## config.mk

```make
export PLATFORM = asap7
export DESIGN_NAME = mul_div_sequencer
export DESIGN_NICKNAME = d
export VERILOG_FILES = /design/src/rtl/riscv_pkg.sv /design/src/rtl/shift_sub_core.sv /design/src/rtl/mul_div_sequencer.sv
export SDC_FILE = /design/constraint.sdc
export NUM_CORES = 1
export LEC_CHECK = 0
export BUFFER_PORTS_ARGS = -buffer_cell BUFx4_ASAP7_75t_R
export CAP_MARGIN = 10
export CORE_AREA = 1.5 1.5 26.1 26.3
export CORNER = TC
export CTS_CLUSTER_DIAMETER = 8
export CTS_CLUSTER_SIZE = 24
export DETAILED_ROUTE_END_ITERATION = 10
export DIE_AREA = 0 0 27.6 27.8
export HOLD_SLACK_MARGIN = 5.0
export PLACE_DENSITY = 0.73
export SLEW_MARGIN = 0
export SYNTH_ARGS = -nofsm -noshare
export SYNTH_HDL_FRONTEND = slang
export SYNTH_HIERARCHICAL = 1
export SYNTH_MINIMUM_KEEP_SIZE = 0
export SYNTH_SLANG_ARGS = --single-unit
```

## constraint.sdc

```tcl
# times in ps, capacitances in fF
create_clock -name clk -period 773 [get_ports clk]
set_input_delay 38.65 -clock clk [delete_from_list [all_inputs] [get_ports clk]]
set_output_delay 38.65 -clock clk [all_outputs]
set_load 1 [all_outputs]
```

## src/rtl/riscv_pkg.sv

```systemverilog
// Shared RV32M definitions: func3 codes for the M extension and the mul/div FSM state encoding.
package riscv_pkg;

  localparam logic [2:0] F3_MUL    = 3'b000;
  localparam logic [2:0] F3_MULH   = 3'b001;
  localparam logic [2:0] F3_MULHSU = 3'b010;
  localparam logic [2:0] F3_MULHU  = 3'b011;
  localparam logic [2:0] F3_DIV    = 3'b100;
  localparam logic [2:0] F3_DIVU   = 3'b101;
  localparam logic [2:0] F3_REM    = 3'b110;
  localparam logic [2:0] F3_REMU   = 3'b111;

  typedef enum logic [1:0] {
    S_IDLE = 2'd0,
    S_CALC = 2'd1,
    S_FIX  = 2'd2,
    S_DONE = 2'd3
  } md_state_t;

  function automatic logic signed_a(input logic [2:0] f);
    return (f == F3_MULH) || (f == F3_MULHSU) || (f == F3_DIV) || (f == F3_REM);
  endfunction

  function automatic logic signed_b(input logic [2:0] f);
    return (f == F3_MULH) || (f == F3_DIV) || (f == F3_REM);
  endfunction

endpackage

```

## src/rtl/shift_sub_core.sv

```systemverilog
// Iterative datapath: shift-add multiply or restoring shift-subtract divide on operand magnitudes,
// one bit per step. acc holds {hi, lo}: product, or {remainder, quotient} when dividing.
module shift_sub_core #(
  parameter int XLEN = 32
) (
  input  logic              clk,
  input  logic              rst_n,
  input  logic              load,
  input  logic              step,
  input  logic              is_div,
  input  logic              sgn_a,
  input  logic              sgn_b,
  input  logic [XLEN-1:0]   a,
  input  logic [XLEN-1:0]   b,
  output logic [2*XLEN-1:0] acc
);

  logic              div_q;
  logic [XLEN-1:0]   m;
  logic [XLEN-1:0]   mag_a, mag_b;
  logic [XLEN-1:0]   hi, lo, diff;
  logic [XLEN:0]     sum, rem_sh;
  logic              ge;
  logic [2*XLEN-1:0] acc_nxt;

  always_comb begin
    mag_a = (sgn_a && a[XLEN-1]) ? -a : a;
    mag_b = (sgn_b && b[XLEN-1]) ? -b : b;
    hi    = acc[2*XLEN-1:XLEN];
    lo    = acc[XLEN-1:0];
    sum   = {1'b0, hi} + (lo[0] ? {1'b0, m} : '0);
    // Remainder stays below the divisor, so the shifted value needs only one extra bit.
    rem_sh = {hi, lo[XLEN-1]};
    ge     = rem_sh >= {1'b0, m};
    diff   = rem_sh[XLEN-1:0] - m;
    if (div_q)
      acc_nxt = ge ? {diff, lo[XLEN-2:0], 1'b1} : {rem_sh[XLEN-1:0], lo[XLEN-2:0], 1'b0};
    else
      acc_nxt = {sum, lo[XLEN-1:1]};
  end

  always_ff @(posedge clk or negedge rst_n) begin
    if (!rst_n) begin
      acc   <= '0;
      m     <= '0;
      div_q <= 1'b0;
    end else if (load) begin
      div_q <= is_div;
      m     <= is_div ? mag_b : mag_a;
      acc   <= {{XLEN{1'b0}}, (is_div ? mag_a : mag_b)};
    end else if (step) begin
      acc <= acc_nxt;
    end
  end

endmodule

```

## src/rtl/mul_div_sequencer.sv

```systemverilog
// RV32M multiply/divide sequencer: accepts one op, stalls the pipe while iterating, applies sign
// fixup and RISC-V corner-case results, then pulses done with a registered result.
module mul_div_sequencer
  import riscv_pkg::*;
#(
  parameter int XLEN = 32
) (
  input  logic            clk,
  input  logic            rst_n,
  input  logic            start,
  input  logic [2:0]      func3,
  input  logic [XLEN-1:0] operandA,
  input  logic [XLEN-1:0] operandB,
  input  logic            flush,
  output logic            busy,
  output logic            stall,
  output logic            done,
  output logic [XLEN-1:0] result
);

  localparam int CW = $clog2(XLEN) + 1;
  localparam logic [XLEN-1:0] MIN_NEG = {1'b1, {(XLEN-1){1'b0}}};

  md_state_t         state, nstate;
  logic [CW-1:0]     cnt;
  logic [2:0]        op;
  logic              neg_a, neg_b;
  logic [2*XLEN-1:0] acc;
  logic              accept, div_zero, ovf, special;
  logic [XLEN-1:0]   special_res, quo, rmd, fix_res;
  logic [2*XLEN-1:0] prod;

  assign accept   = (state == S_IDLE) && start && !flush;
  assign div_zero = func3[2] && (operandB == '0);
  assign ovf      = func3[2] && !func3[0] && (operandA == MIN_NEG) && (operandB == '1);
  assign special  = div_zero || ovf;

  always_comb begin
    if (div_zero) special_res = func3[1] ? operandA : '1;
    else          special_res = func3[1] ? '0 : MIN_NEG;
  end

  shift_sub_core #(.XLEN(XLEN)) u_core (
    .clk    (clk),
    .rst_n  (rst_n),
    .load   (accept && !special),
    .step   ((state == S_CALC) && !flush),
    .is_div (func3[2]),
    .sgn_a  (signed_a(func3)),
    .sgn_b  (signed_b(func3)),
    .a      (operandA),
    .b      (operandB),
    .acc    (acc)
  );

  always_ff @(posedge clk or negedge rst_n) begin
    if (!rst_n) state <= S_IDLE;
    else        state <= nstate;
  end

  always_comb begin
    nstate = state;
    if (flush) nstate = S_IDLE;
    else begin
      case (state)
        S_IDLE:  if (start) nstate = special ? S_DONE : S_CALC;
        S_CALC:  if (cnt == CW'(1)) nstate = S_FIX;
        S_FIX:   nstate = S_DONE;
        S_DONE:  nstate = S_IDLE;
        default: nstate = S_IDLE;
      endcase
    end
  end

  always_comb begin
    busy  = (state == S_CALC) || (state == S_FIX);
    stall = busy || accept;
  end

  // Quotient sign follows the operand signs; remainder follows the dividend.
  always_comb begin
    prod = (neg_a ^ neg_b) ? -acc : acc;
    quo  = (neg_a ^ neg_b) ? -acc[XLEN-1:0] : acc[XLEN-1:0];
    rmd  = neg_a ? -acc[2*XLEN-1:XLEN] : acc[2*XLEN-1:XLEN];
    if (op[2])                fix_res = op[1] ? rmd : quo;
    else if (op[1:0] == 2'b0) fix_res = prod[XLEN-1:0];
    else                      fix_res = prod[2*XLEN-1:XLEN];
  end

  always_ff @(posedge clk or negedge rst_n) begin
    if (!rst_n) begin
      cnt    <= '0;
      op     <= '0;
      neg_a  <= 1'b0;
      neg_b  <= 1'b0;
      result <= '0;
      done   <= 1'b0;
    end else begin
      done <= (state == S_DONE) && !flush;
      if (accept) begin
        op    <= func3;
        neg_a <= signed_a(func3) && operandA[XLEN-1];
        neg_b <= signed_b(func3) && operandB[XLEN-1];
        cnt   <= special ? '0 : CW'(XLEN);
        if (special) result <= special_res;
      end else if (flush) begin
        cnt <= '0;
      end else if (state == S_CALC) begin
        cnt <= cnt - CW'(1);
      end else if (state == S_FIX) begin
        result <= fix_res;
      end
    end
  end

endmodule

```

**After elaboration in Yosys (flattened, before gate mapping)**

Index checks and enable logic that the tools add are counted.

- Flip-flop bits (word level): 143
- Logic and storage cells: 97

- $add $sub $neg: 8
- Order comparisons: 1
- Equal/unequal tests: 15
- Mux-type cells: 32
- Bitwise logic cells: 1
- Reductions and logical operators: 30

Operator list:

| cell | count |
|---|---|
| 32-bit two-way mux | 18 |
| 64-bit two-way mux | 5 |
| 32-bit negation | 4 |
| 32-bit equality test, second input constant | 2 |
| 64-bit negation | 1 |
| 32-bit by 33-bit adder with 33-bit output | 1 |
| 33-bit by 32-bit >= comparator with 1-bit output | 1 |
| 32-bit logical NOT | 1 |
| 32-bit subtractor | 1 |
| 6-bit two-way mux | 4 |
| 1-bit logical AND | 11 |
| 1-bit logical OR | 8 |
| 2-bit two-way mux | 4 |
| 2-bit one-hot mux with 4 select lines | 1 |
| 3-bit equality test, second input constant | 2 |
| 6-bit by 1-bit equality test with 1-bit output, second input constant | 1 |
| 6-bit by 1-bit subtractor with 6-bit output, second input constant | 1 |
| 2-bit equality test, second input constant | 2 |
| 2-bit logical NOT | 2 |
| 2-bit by 1-bit != test with 1-bit output, second input constant | 2 |
| 4-bit AND reduction | 1 |
| 2-bit nonzero test | 2 |
| 3-bit by 1-bit equality test with 1-bit output, second input constant | 1 |
| 3-bit by 2-bit equality test with 1-bit output, second input constant | 1 |
| other kinds (8) | 10 |

**Logic depth before layout (Yosys ltp)**

Gate-level depths: netlist (run 1).

- Depth in word-level cells: 9
- Gate-level depth with buffers: 17
- Mapped depth without buffers: 13

**Modules after synthesis**

The synthesis (run 1) kept the hierarchy.

Modules (own cells, without submodules):

| module | times used | cells each | area each (um^2) | seq. area each (um^2) |
|---|---|---|---|---|
| shift_sub_core | 1 | 1,643 | 197.894 | 36.771 |
| mul_div_sequencer | 1 | 815 | 94.624 | 17.438 |

**Worst setup path before layout (run 1)**

Ideal clock, no wire load.

- Path kind: register to register
- From: register u_core.acc[0]
- To: register u_core.acc[59]
- Setup time: 8.5 ps
- Arrival: 627.2 ps
- Slack: 137.3 ps
- Cell stages (with the launch flop): 18
- Buffers on the path: 5
- Clock period less this slack: 635.7 ps
- Cell sequence: DFFASRHQNx1 BUFx2 BUFx2 BUFx2 BUFx2 BUFx2 OR3x1 FAx1 INVx1 AO21x1 AO21x1 OA21x2 OA211x2 OR4x1 AND2x2 OA211x2 XNOR2x2 AO222x2

- Word-level cells in the longest chain between the ends: 5

Ends and longest elaborated chain:

| element | RTL line | source |
|---|---|---|
| from (decl) | shift_sub_core.sv:15 | `output logic [2*XLEN-1:0] acc` |
| from (signal assigned) | shift_sub_core.sv:50 | `acc <= {{XLEN{1'b0}}, (is_div ? mag_a : mag_b)};` |
| from (signal assigned) | shift_sub_core.sv:52 | `acc <= acc_nxt;` |
| 32-bit two-way mux | shift_sub_core.sv:31 | `sum = {1'b0, hi} + (lo[0] ? {1'b0, m} : '0);` |
| 32-bit by 33-bit adder with 33-bit output | shift_sub_core.sv:31 |  |
| 64-bit two-way mux | shift_sub_core.sv:36 | `if (div_q)` |
| 64-bit two-way mux | shift_sub_core.sv:51 | `end else if (step) begin` |
| 64-bit two-way mux | shift_sub_core.sv:47 | `end else if (load) begin` |

Every way passes these cells. The select of a mux whose other input is x is not followed.
A chain may end at the register's enable or synchronous reset.

**Worst setup path in the final report (run 1)**

- From: register u_core.acc[0]
- To: register u_core.acc[62]

Same word-level chain as after synthesis.

==> results of run 1 <==
cell families (layout without fill, tap and decap cells):
| group | Yosys count | after routing | synth area share [%] |
|---|---|---|---|
| flip-flops | 143 | 143 | 18.5 |
| AND/OR/NAND/NOR | 886 | 886 | 27.7 |
| buffers and inverters | 378 | 372 | 7.47 |
| AO/OA/AOI/OAI | 731 | 731 | 29.1 |
| XOR/XNOR | 289 | 289 | 15.9 |
| adder cells (fa/ha/maj) | 29 | 29 | 1.35 |
| other | 2 | 143 | 0.0299 |
repair_timing:
item	4_1_cts	5_1_grt
gates resized for setup	0	0
hold buffers	12	0
endpoints found under the hold margin	58	0
setup buffers	0	0
cells in the final DEF (no fill, tap or decap), types with 37 or more instances in the layout:
cell / Yosys / routed
XNOR2x2: 233 / 233
AO21x1: 229 / 229
AND2x2: 206 / 206
INVx1: 206 / 204
OA21x2: 157 / 157
DFFASRHQNx1: 143 / 143
TIEHIx1: 2 / 143
NAND2x1: 142 / 142
OR3x1: 114 / 114
BUFx4: 0 / 105
NOR2x1: 100 / 100
AND3x1: 92 / 92
OR4x1: 78 / 78
OR2x2: 77 / 77
OA211x2: 77 / 77
XOR2x2: 53 / 53
OAI21x1: 37 / 37
routing by layer:
metal / global-route usage (%) / wire (um) / share of wire [%] / up-vias
M1: - / - / - / 8784
M2: 31.5 / 2960 / 33 / 14074
M3: 27.0 / 4300 / 48 / 2558
M4: 4.40 / 1400 / 16 / 260
M5: 3.13 / 269 / 3.0 / 9
M6: 0 / 2 / 0.022 / 0
M7: 0 / 0 / 0 / -
power breakdown:
part	switching, mW	total (mW)	internal (mW)
clock network	0.113	0.283	0.171
registers	0.209	0.567	0.358
logic	1.18	2.41	1.23
total	1.51	3.26	1.76
cell type report:
class	instances	share of cell area, %
clock buffers	22	1.94
clock inverters	10	0.365
inverters	209	2.96
multi-input cells	1935	69.5
flip-flops and latches	143	17.4
well taps	182	1.70
tie cells	143	2.01
repair buffers	131	4.17
sequential cells by signal, indices dropped and copies added (netlist names):
name	flops
u_core/div_q	1
cnt	6
u_core/m	32
neg_b	1
u_core/acc	64
neg_a	1
done	1
state	2
op	3
result	32
metrics by stage:
stage	hold WS, ps	setup WS (ps)	instances	cell area, um2	power, mW
2_1_floorplan	17.5	137	2599	299	2.61
3_3_place_gp	57.0	204	2731	303	2.91
3_5_place_dp	56.9	201	2731	303	2.92
4_1_cts	7.47	197	2775	312	3.21
5_1_grt	5.56	176	2775	312	3.34
6_report	7.80	177	2775	312	3.26
worst max-delay path, stage by stage (launching register included):
cell         delay [ps]
DFFASRHQNx1         139
BUFx6f               56
NOR2x1               44
XNOR2x2              43
AND4x1               40
AND3x1               27
AO22x1               27
OR3x1                30
AND4x1               37
AOI211x1             13
XNOR2x2              30
AO222x2              41
path summary, 6_finish.rpt:
check / from / to / slack [ps] / cells after the start
worst max-delay path: u_core/acc[0] / u_core/acc[62] / 177 / 11
worst min-delay path: operandA[31] / neg_a / 8 / 3
worst max register to register: u_core/acc[0] / u_core/acc[62] / 177 / 11
worst min register to register: result[18] / result[18] / 57 / 1
max in group asynchronous: rst_n / cnt[5] / 616 / 5
min in group asynchronous: rst_n / result[24] / 16 / 4
==> impl_metrics.csv, run 1 <==
group,metric,value,unit
placed_design,gp_congestion,0.657,
critical_path,crit_fanout,56,
route,vias,25685,
cts,clock-sinks,143,
global_route,grt_pass1_vias,21368,
route,drtIter0Drc,850,
route,vias_per_cell,9.26,
synthesis,synth_most_common_cell,"XNOR2x2",
synthesis,yosys_warnings,33,
cts,clk_pin_slew,14,ps
critical_path,cp-end-kind,"register",
timing,finalCriticalPeriod,596,ps
critical_path,setup.worst_path.start_class,"register",
floorplanning,die_area,767,um2
final_layout,drive_gt1_share,41.2,%
route,drt-total-wl,8.94,mm
critical_path,cp.arrival,669,ps
global_route,grt_max_degree,93,
final_layout,fin_nets,2653,
timing,setup_viol_count_final,0,
global_route,track_usage,13.6,%
critical_path,criticalPathCategory,"register to register",
floorplanning,initial_utilization,48.5,%
synthesis,synth_seq_cells,143,
final_layout,final_core_util,51.6,%
synthesis,synth_ff_type,"DFFASRHQNx1",
timing,post-route-period-util,77.1,%
timing,clock.fmax,1680,MHz
final_layout,fill_cells,3047,
final_layout,area.sequential,54.2,um2
power_and_ir_drop,p_per_area,10500,mW/mm2
route,ant_nets,0,
route,wl_per_cell,3.22,um
power_and_ir_drop,p_leak,249,nW
floorplanning,ios,106,
synthesis,syn_avg_cell_area,0.119,um2
synthesis,seq_area_frac_synth,18.5,%
critical_path,cp.required,847,ps
hold_path,hp-class,"input pin to register",
placed_design,hpwlAfterDp,6.89,mm
floorplanning,rows,91,
flow_run,max-cap-violations,0,
synthesis,synth_top_area_share,18.5,%
floorplanning,dieWidth,27.6,um
run_status,status,"complete, no violations",
placed_design,io_buffers,105,
cts,root_buffer,"BUFx8",
cts,cts_tree,"done",
synthesis,synth.distinct_cells,47,
final_layout,n_antenna_cell,0,
synthesis,synthTopCellsByCount,"233 x XNOR2x2, 229 x AO21x1, 206 x AND2x2, 206 x INVx1, 158 x BUFx2",
final_layout,areaGrowthSynthToFinish,6.50,%
cts,max-clock-path-buffers,2,
timing,tns,0,ps
timing,slew_headroom,6.07,%
synthesis,synth_area,293,um2
final_layout,multi_input_area,216,um2
synthesis,synthArstFlopShare,100,%
timing,skew,11.4,ps
synthesis,synthCells,2458,
timing,rsz0062_at_grt,"false",
timing,hold_viol_final,0,
cts,htree_levels,4,
power_and_ir_drop,ir_worst_vdd,2.84,mV
timing,finalMaxSlewViolations,0,
synthesis,synth_area_leaders,"DFFASRHQNx1 19%, XNOR2x2 13%, AO21x1 6.8%, AND2x2 6.2%, OA21x2 5.5%",
global_route,grt_first_pass_wirelength,12.9,mm
route,drc_errors,0,
timing,worst_slew_pin_slew,301,ps
cts,insertion_delay,88,ps
cts,numCtsBuffers,17,
synthesis,synth_top_area_cell,"DFFASRHQNx1",
floorplanning,core-area,604,um2
global_route,grt_overflow,0,
floorplanning,die_h,27.8,um
route,dr.pass1.iters,4,
No activity file was read; power rests on OpenSTA's default activity.
==> run 2, diff against run 1 <==
==> constraint.sdc (replaced) <==
# times in ps, capacitances in fF
create_clock -name clk -period 600 [get_ports clk]
set_input_delay 30 -clock clk [delete_from_list [all_inputs] [get_ports clk]]
set_output_delay 30 -clock clk [all_outputs]
set_load 1 [all_outputs]
==> run 2 against run 1 <==
Setup slack worse by 130 ps. Sequential power up 13%. Combinational power increased by 36%. Maximum frequency is 8.5% higher. Sequential cell count is the same. Critical path depth shrank 1. Register-to-register slack got worse by 130 ps. Clock-buffer cell count increased by 3. Core utilization rose by 1.0 points. Hold slack improved by 0.94 ps. Final cell count grew 2.3%. Power up 32%. Largest cell class unchanged. Highest routed layer is now M7.
==> impl_metrics.csv, run 2 (synthesis results as in run 1) <==
group,metric,value,unit
final_layout,largest_reg_flops,64,
placed_design,hpwlAfterDp,7.15,mm
placed_design,io_buffers,105,
power_and_ir_drop,power.switching,1.97,mW
floorplanning,die_h,27.8,um
cts,max-clock-path-buffers,2,
route,vias,25974,
route,wl_m2,2.95,mm
floorplanning,die_area,767,um2
power_and_ir_drop,combinationalPowerShare,76.3,%
power_and_ir_drop,pwr-share-clk,8.8,%
timing,tns,0,ps
timing,skew,8.04,ps
power_and_ir_drop,seq_power_share,14.9,%
power_and_ir_drop,swShare,45.8,%
critical_path,cp-end-kind,"register",
power_and_ir_drop,finalPower,4.29,mW
run_status,status,"complete, no violations",
route,wl_per_cell,3.21,um
timing,clock.fmax,1820,MHz
final_layout,layout_commonest_cell,"XNOR2x2",
global_route,grt_max_degree,89,
floorplanning,core-area,604,um2
timing,finalCriticalPeriod,549,ps
cts,clk_pin_slew,13,ps
final_layout,drive_gt1_share,42.6,%
critical_path,critPathMaxStageDelay,92,ps
critical_path,criticalPathCategory,"register to register",
cts,root_buffer,"BUFx8",
route,drc_errors,0,
cts,cts_setup_buffers,0,
route,dr_wl_m4,1.39,mm
critical_path,crit_chain,"INVx1 > AO22x1 > AO32x1 > AO21x1 > OAI21x1 > AOI21x1 > OA33x2 > OA211x2 > XNOR2x2 > AO222x2",
critical_path,cp.required,674,ps
floorplanning,initial_utilization,48.5,%
global_route,track_usage,13.8,%
power_and_ir_drop,ir_worst_vdd,4.18,mV
route,dr.pass1.iters,4,
cts,htree_levels,4,
critical_path,path_buf_inv,1,
final_layout,largest-register,"u_core/acc",
cts,numCtsBuffers,17,
placed_design,gp_congestion,0.670,
route,ant_nets,0,
final_layout,fin_nets,2717,
route,drtIter0Drc,756,
timing,setup_viol_count_final,0,
floorplanning,dieWidth,27.6,um
floorplanning,ios,106,
cts,insertion_delay,84,ps
critical_path,critical_path.top_delay_family,"compound AO/OA/AOI/OAI gates",
route,vias_per_cell,9.15,
global_route,grt_overflow,0,
timing,slew_headroom,29.8,%
final_layout,areaGrowthSynthToFinish,8.64,%
hold_path,hp-class,"input pin to register",
final_layout,n_antenna_cell,0,
global_route,grt_first_pass_wirelength,13.1,mm
floorplanning,rows,91,
power_and_ir_drop,p_per_area,13500,mW/mm2
critical_path,cp_slowest_cell,"OA33x2",
global_route,grt_pass1_vias,21865,
timing,hold_viol_final,0,
flow_run,max-cap-violations,0,
power_and_ir_drop,p_int,2.32,mW
timing,finalMaxSlewViolations,0,
critical_path,crit_fanout,30,
timing,worst_slew_pin_slew,225,ps
final_layout,final_cell_mix,"233 x XNOR2x2, 229 x AO21x1, 206 x AND2x2",
power_and_ir_drop,p_leak,259,nW
critical_path,setup.worst_path.start_class,"register",
route,drt-total-wl,9.12,mm
critical_path,cp.arrival,623,ps
cts,clock-sinks,143,
timing,post-route-period-util,91.5,%
final_layout,largest_registers,"u_core/acc x64, result x32, u_core/m x32",
cts,cts_tree,"done",
timing,rsz0062_at_grt,"false",
route,wl_m3,4.43,mm
## run 2: changes by cell type in the layout (fill, tap and decap cells not counted)
cell | before | now
BUFx10 | 2 | 5
BUFx2 | 14 | 19
BUFx24 | 0 | 1
BUFx3 | 11 | 64
BUFx6f | 3 | 5
BUFx8 | 2 | 5
CKINVDCx5p33 | 1 | 0
INVx4 | 2 | 1
INVx5 | 3 | 1
## run 2: final timing paths
check	from	endpoint	slack (ps)	cells after the start
setup reg to reg	u_core/acc[35]	u_core/acc[55]	51	10
min in group asynchronous	rst_n	u_core/m[13]	12	5
hold reg to reg	result[29]	result[29]	57	1
setup / recovery	u_core/acc[35]	u_core/acc[55]	51	10
hold / removal	operandB[1]	u_core/acc[1]	9	4
max in group asynchronous	rst_n	result[29]	486	6
## run 2: layout make-up
type	instances	area [um2]
Sequential cell	143	54.2
Tie cell	143	6.25
Multi-Input combinational cell	1935	216
Fill cell	3056	286
Inverter	209	9.21
Clock buffer	25	6.72
Tap cell	182	5.31
Timing Repair Buffer	195	19.2
Clock inverter	6	0.525
## run 2: per-stage QoR
step | utilization [%] | worst slack [ps] | cells | area (um2) | hold WS [ps]
after floorplan | - | 2.84 | 2599 | 299 | 8.84
after global placement | 51.1 | 70.9 | 2787 | 309 | 57.2
after detailed placement | 51.1 | 65.1 | 2787 | 309 | 57.5
after CTS | 52.6 | 58.8 | 2837 | 317 | 5.15
after global routing | 52.6 | 38.8 | 2838 | 318 | 7.50
final | 52.6 | 51.2 | 2838 | 318 | 8.74
## run 2: worst min-delay path, stage by stage
cell and delay, ps:
BUFx4 23, XNOR2x2 27, OAI21x1 9, OA21x2 15
## run 2: power by group through the flow
stage                     registers (mW)  logic (mW)  clock network (mW)
after floorplan                    0.544        2.82                   0
after global placement             0.633        3.18                   0
after detailed placement           0.639        3.20                   0
after CTS                          0.633        3.22               0.377
after global routing               0.645        3.35               0.388
final                              0.639        3.27               0.378
## run 2: repair_timing
item,in CTS,in global routing
hold endpoints to repair,70,0
endpoints found under the setup margin,0,0
hold buffers,19,0
## run 2: per-layer routing
metal / GRT usage [%] / part of all wire, %
M5: 3.71 / 3.6
M7: 0.175 / 0.13
M2: 30.9 / 32
M6: 0.176 / 0.15
M3: 27.8 / 49
M4: 4.74 / 15
==> run 3, diff against run 2 <==
--- a/config.mk
+++ b/config.mk
@@ -7,14 +7,14 @@
 export LEC_CHECK = 0
 export BUFFER_PORTS_ARGS = -buffer_cell BUFx4_ASAP7_75t_R
 export CAP_MARGIN = 10
-export CORE_AREA = 1.5 1.5 26.1 26.3
+export CORE_AREA = 1.5 1.5 23.7 23.9
 export CORNER = TC
 export CTS_CLUSTER_DIAMETER = 8
 export CTS_CLUSTER_SIZE = 24
 export DETAILED_ROUTE_END_ITERATION = 10
-export DIE_AREA = 0 0 27.6 27.8
+export DIE_AREA = 0 0 25.2 25.4
 export HOLD_SLACK_MARGIN = 5.0
-export PLACE_DENSITY = 0.73
+export PLACE_DENSITY = 0.85
 export SLEW_MARGIN = 0
 export SYNTH_ARGS = -nofsm -noshare
 export SYNTH_HDL_FRONTEND = slang
==> run 3 against run 2 <==
Non-clock buffer count is the same. Maximum frequency shrank 0.36%. Via count shrank 1.2%. Critical endpoint unchanged.
==> impl_metrics.csv, run 3 (synthesis results as in run 1) <==
group,metric,value,unit
run_status,status,"complete, no violations",
critical_path,cp_slowest_cell,"OA33x2",
critical_path,reg2reg_from,"u_core/acc[35]",
floorplanning,dieWidth,25.2,um
cts,insertion_delay,84,ps
critical_path,r2r_slack,49,ps
route,ant_nets,0,
power_and_ir_drop,p_per_area,13400,mW/mm2
global_route,grt_max_degree,71,
critical_path,criticalPathCategory,"register to register",
route,drtIter0Drc,765,
flow_run,max-cap-violations,0,
floorplanning,initial_utilization,59.7,%
cts,htree_levels,4,
timing,hold_slack,6.46,ps
placed_design,hpwlAfterDp,6.85,mm
critical_path,cp.arrival,625,ps
critical_path,crit_end,"u_core/acc[55]",
global_route,m2_usage,34.4,%
final_layout,n_antenna_cell,0,
cts,clk_pin_slew,13,ps
final_layout,fin_nets,2717,
route,dr.pass1.iters,5,
final_layout,multi_input_area,216,um2
global_route,grt-busiest-layer,"M2",
placed_design,io_buffers,105,
cts,cts_setup_buffers,0,
global_route,track_usage,15.8,%
final_layout,areaGrowthSynthToFinish,8.20,%
timing,finalMaxSlewViolations,0,
timing,slew_headroom,20.1,%
cts,numCtsBuffers,17,
timing,worst_slew_pin_slew,256,ps
placed_design,gp_congestion,0.691,
critical_path,setup.worst_path.start,"u_core/acc[35]",
critical_path,cp-end-kind,"register",
final_layout,area.sequential,54.2,um2
global_route,grt_first_pass_wirelength,12.7,mm
power_and_ir_drop,p_leak,257,nW
final_layout,final_cell_mix,"233 x XNOR2x2, 229 x AO21x1, 206 x AND2x2",
critical_path,setup.worst_path.start_class,"register",
timing,finalCriticalPeriod,551,ps
critical_path,reg2reg_depth,10,
route,vias_per_cell,9.09,
hold_path,hp-class,"input pin to async pin",
timing,clock.fmax,1820,MHz
critical_path,crit_chain,"INVx1 > AO22x1 > AO32x1 > AO21x1 > OAI21x1 > AOI21x1 > OA33x2 > OA211x2 > XNOR2x2 > AO222x2",
critical_path,path_depth,10,
power_and_ir_drop,ir_worst_vdd,4.39,mV
route,drc_errors,0,
critical_path,r2r_end,"u_core/acc[55]",
cts,cts_tree,"done",
route,vias,25651,
floorplanning,rows,82,
cts,cts_resized,0,
final_layout,largest_reg_flops,64,
floorplanning,ios,106,
cts,max-clock-path-buffers,2,
timing,setup_viol_count_final,0,
final_layout,layout_commonest_cell,"XNOR2x2",
timing,post-route-period-util,91.8,%
critical_path,critPathMaxStageDelay,91,ps
final_layout,largest-register,"u_core/acc",
floorplanning,die_h,25.4,um
critical_path,crit_fanout,30,
global_route,grtUsagem3,31.8,%
global_route,grt_overflow,0,
critical_path,path_buf_inv,1,
final_layout,fill_cells,2443,
critical_path,critical_path.top_delay_family,"compound AO/OA/AOI/OAI gates",
final_layout,largest_registers,"u_core/acc x64, result x32, u_core/m x32",
global_route,grt_pass1_vias,21903,
cts,clock-sinks,143,
timing,hold_viol_final,0,
floorplanning,core-area,490,um2
final_layout,final_core_util,64.6,%
timing,tns,0,ps
cts,root_buffer,"BUFx8",
timing,skew,7.54,ps
critical_path,cp.required,674,ps
route,drt-total-wl,8.70,mm
timing,rsz0062_at_grt,"false",
floorplanning,die_area,640,um2
route,wl_per_cell,3.08,um
final_layout,drive_gt1_share,42.6,%
global_route,use_m4,6.99,%
[run 3: power breakdown]
part	total [mW]	internal, mW	switching (mW)
Combinational	3.26	1.62	1.64
Sequential	0.631	0.461	0.171
Clock	0.359	0.218	0.141
Total	4.25	2.30	1.95
[run 3: repair_timing]
| item | CTS | global route |
|---|---|---|
| hold buffers | 19 | 0 |
| hold endpoints to repair | 94 | 0 |
| setup endpoints to repair | 0 | 0 |
[run 3: routing by layer]
layer,up-vias,wire (um)
M4,337,1620
M6,2,23
M5,19,297
M7,-,7
M3,2753,4190
M2,13629,2560
M1,8911,-
[run 3: worst min path at each step]
stage / slack, ps / to / depth (start not counted) / from
after floorplan: 9 / cnt[0] / 0 / rst_n
after global placement: 57 / result[10] / 1 / result[10]
after detailed placement: 57 / result[8] / 1 / result[8]
after CTS: 6 / result[20] / 3 / operandA[20]
after global routing: 9 / u_core/m[0] / 4 / operandA[0]
final: 6 / u_core/acc[12] / 3 / rst_n
[run 3: per-stage QoR]
| step | std cells | area [um2] | setup WS, ps | power (mW) |
|---|---|---|---|---|
| final | 2821 | 317 | 49.2 | 4.25 |
| after detailed placement | 2770 | 308 | 66.6 | 3.81 |
| after CTS | 2821 | 317 | 57.9 | 4.18 |
| after floorplan | 2599 | 299 | 2.84 | 3.36 |
| after global placement | 2770 | 308 | 75.7 | 3.78 |
| after global routing | 2821 | 317 | 42.6 | 4.34 |
[run 3: cell type report]
type / count / share of cell area (%)
tap: 164 / 1.51
clock buffer: 21 / 1.88
tie: 143 / 1.98
inverter: 209 / 2.91
clock inverter: 11 / 0.369
sequential: 143 / 17.1
multi-input combinational: 1935 / 68.4
timing repair buffer: 195 / 5.86
[run 3: tightest hold or removal path: stages]
cell and delay, ps:
BUFx2 13, BUFx2 15, BUFx4 56
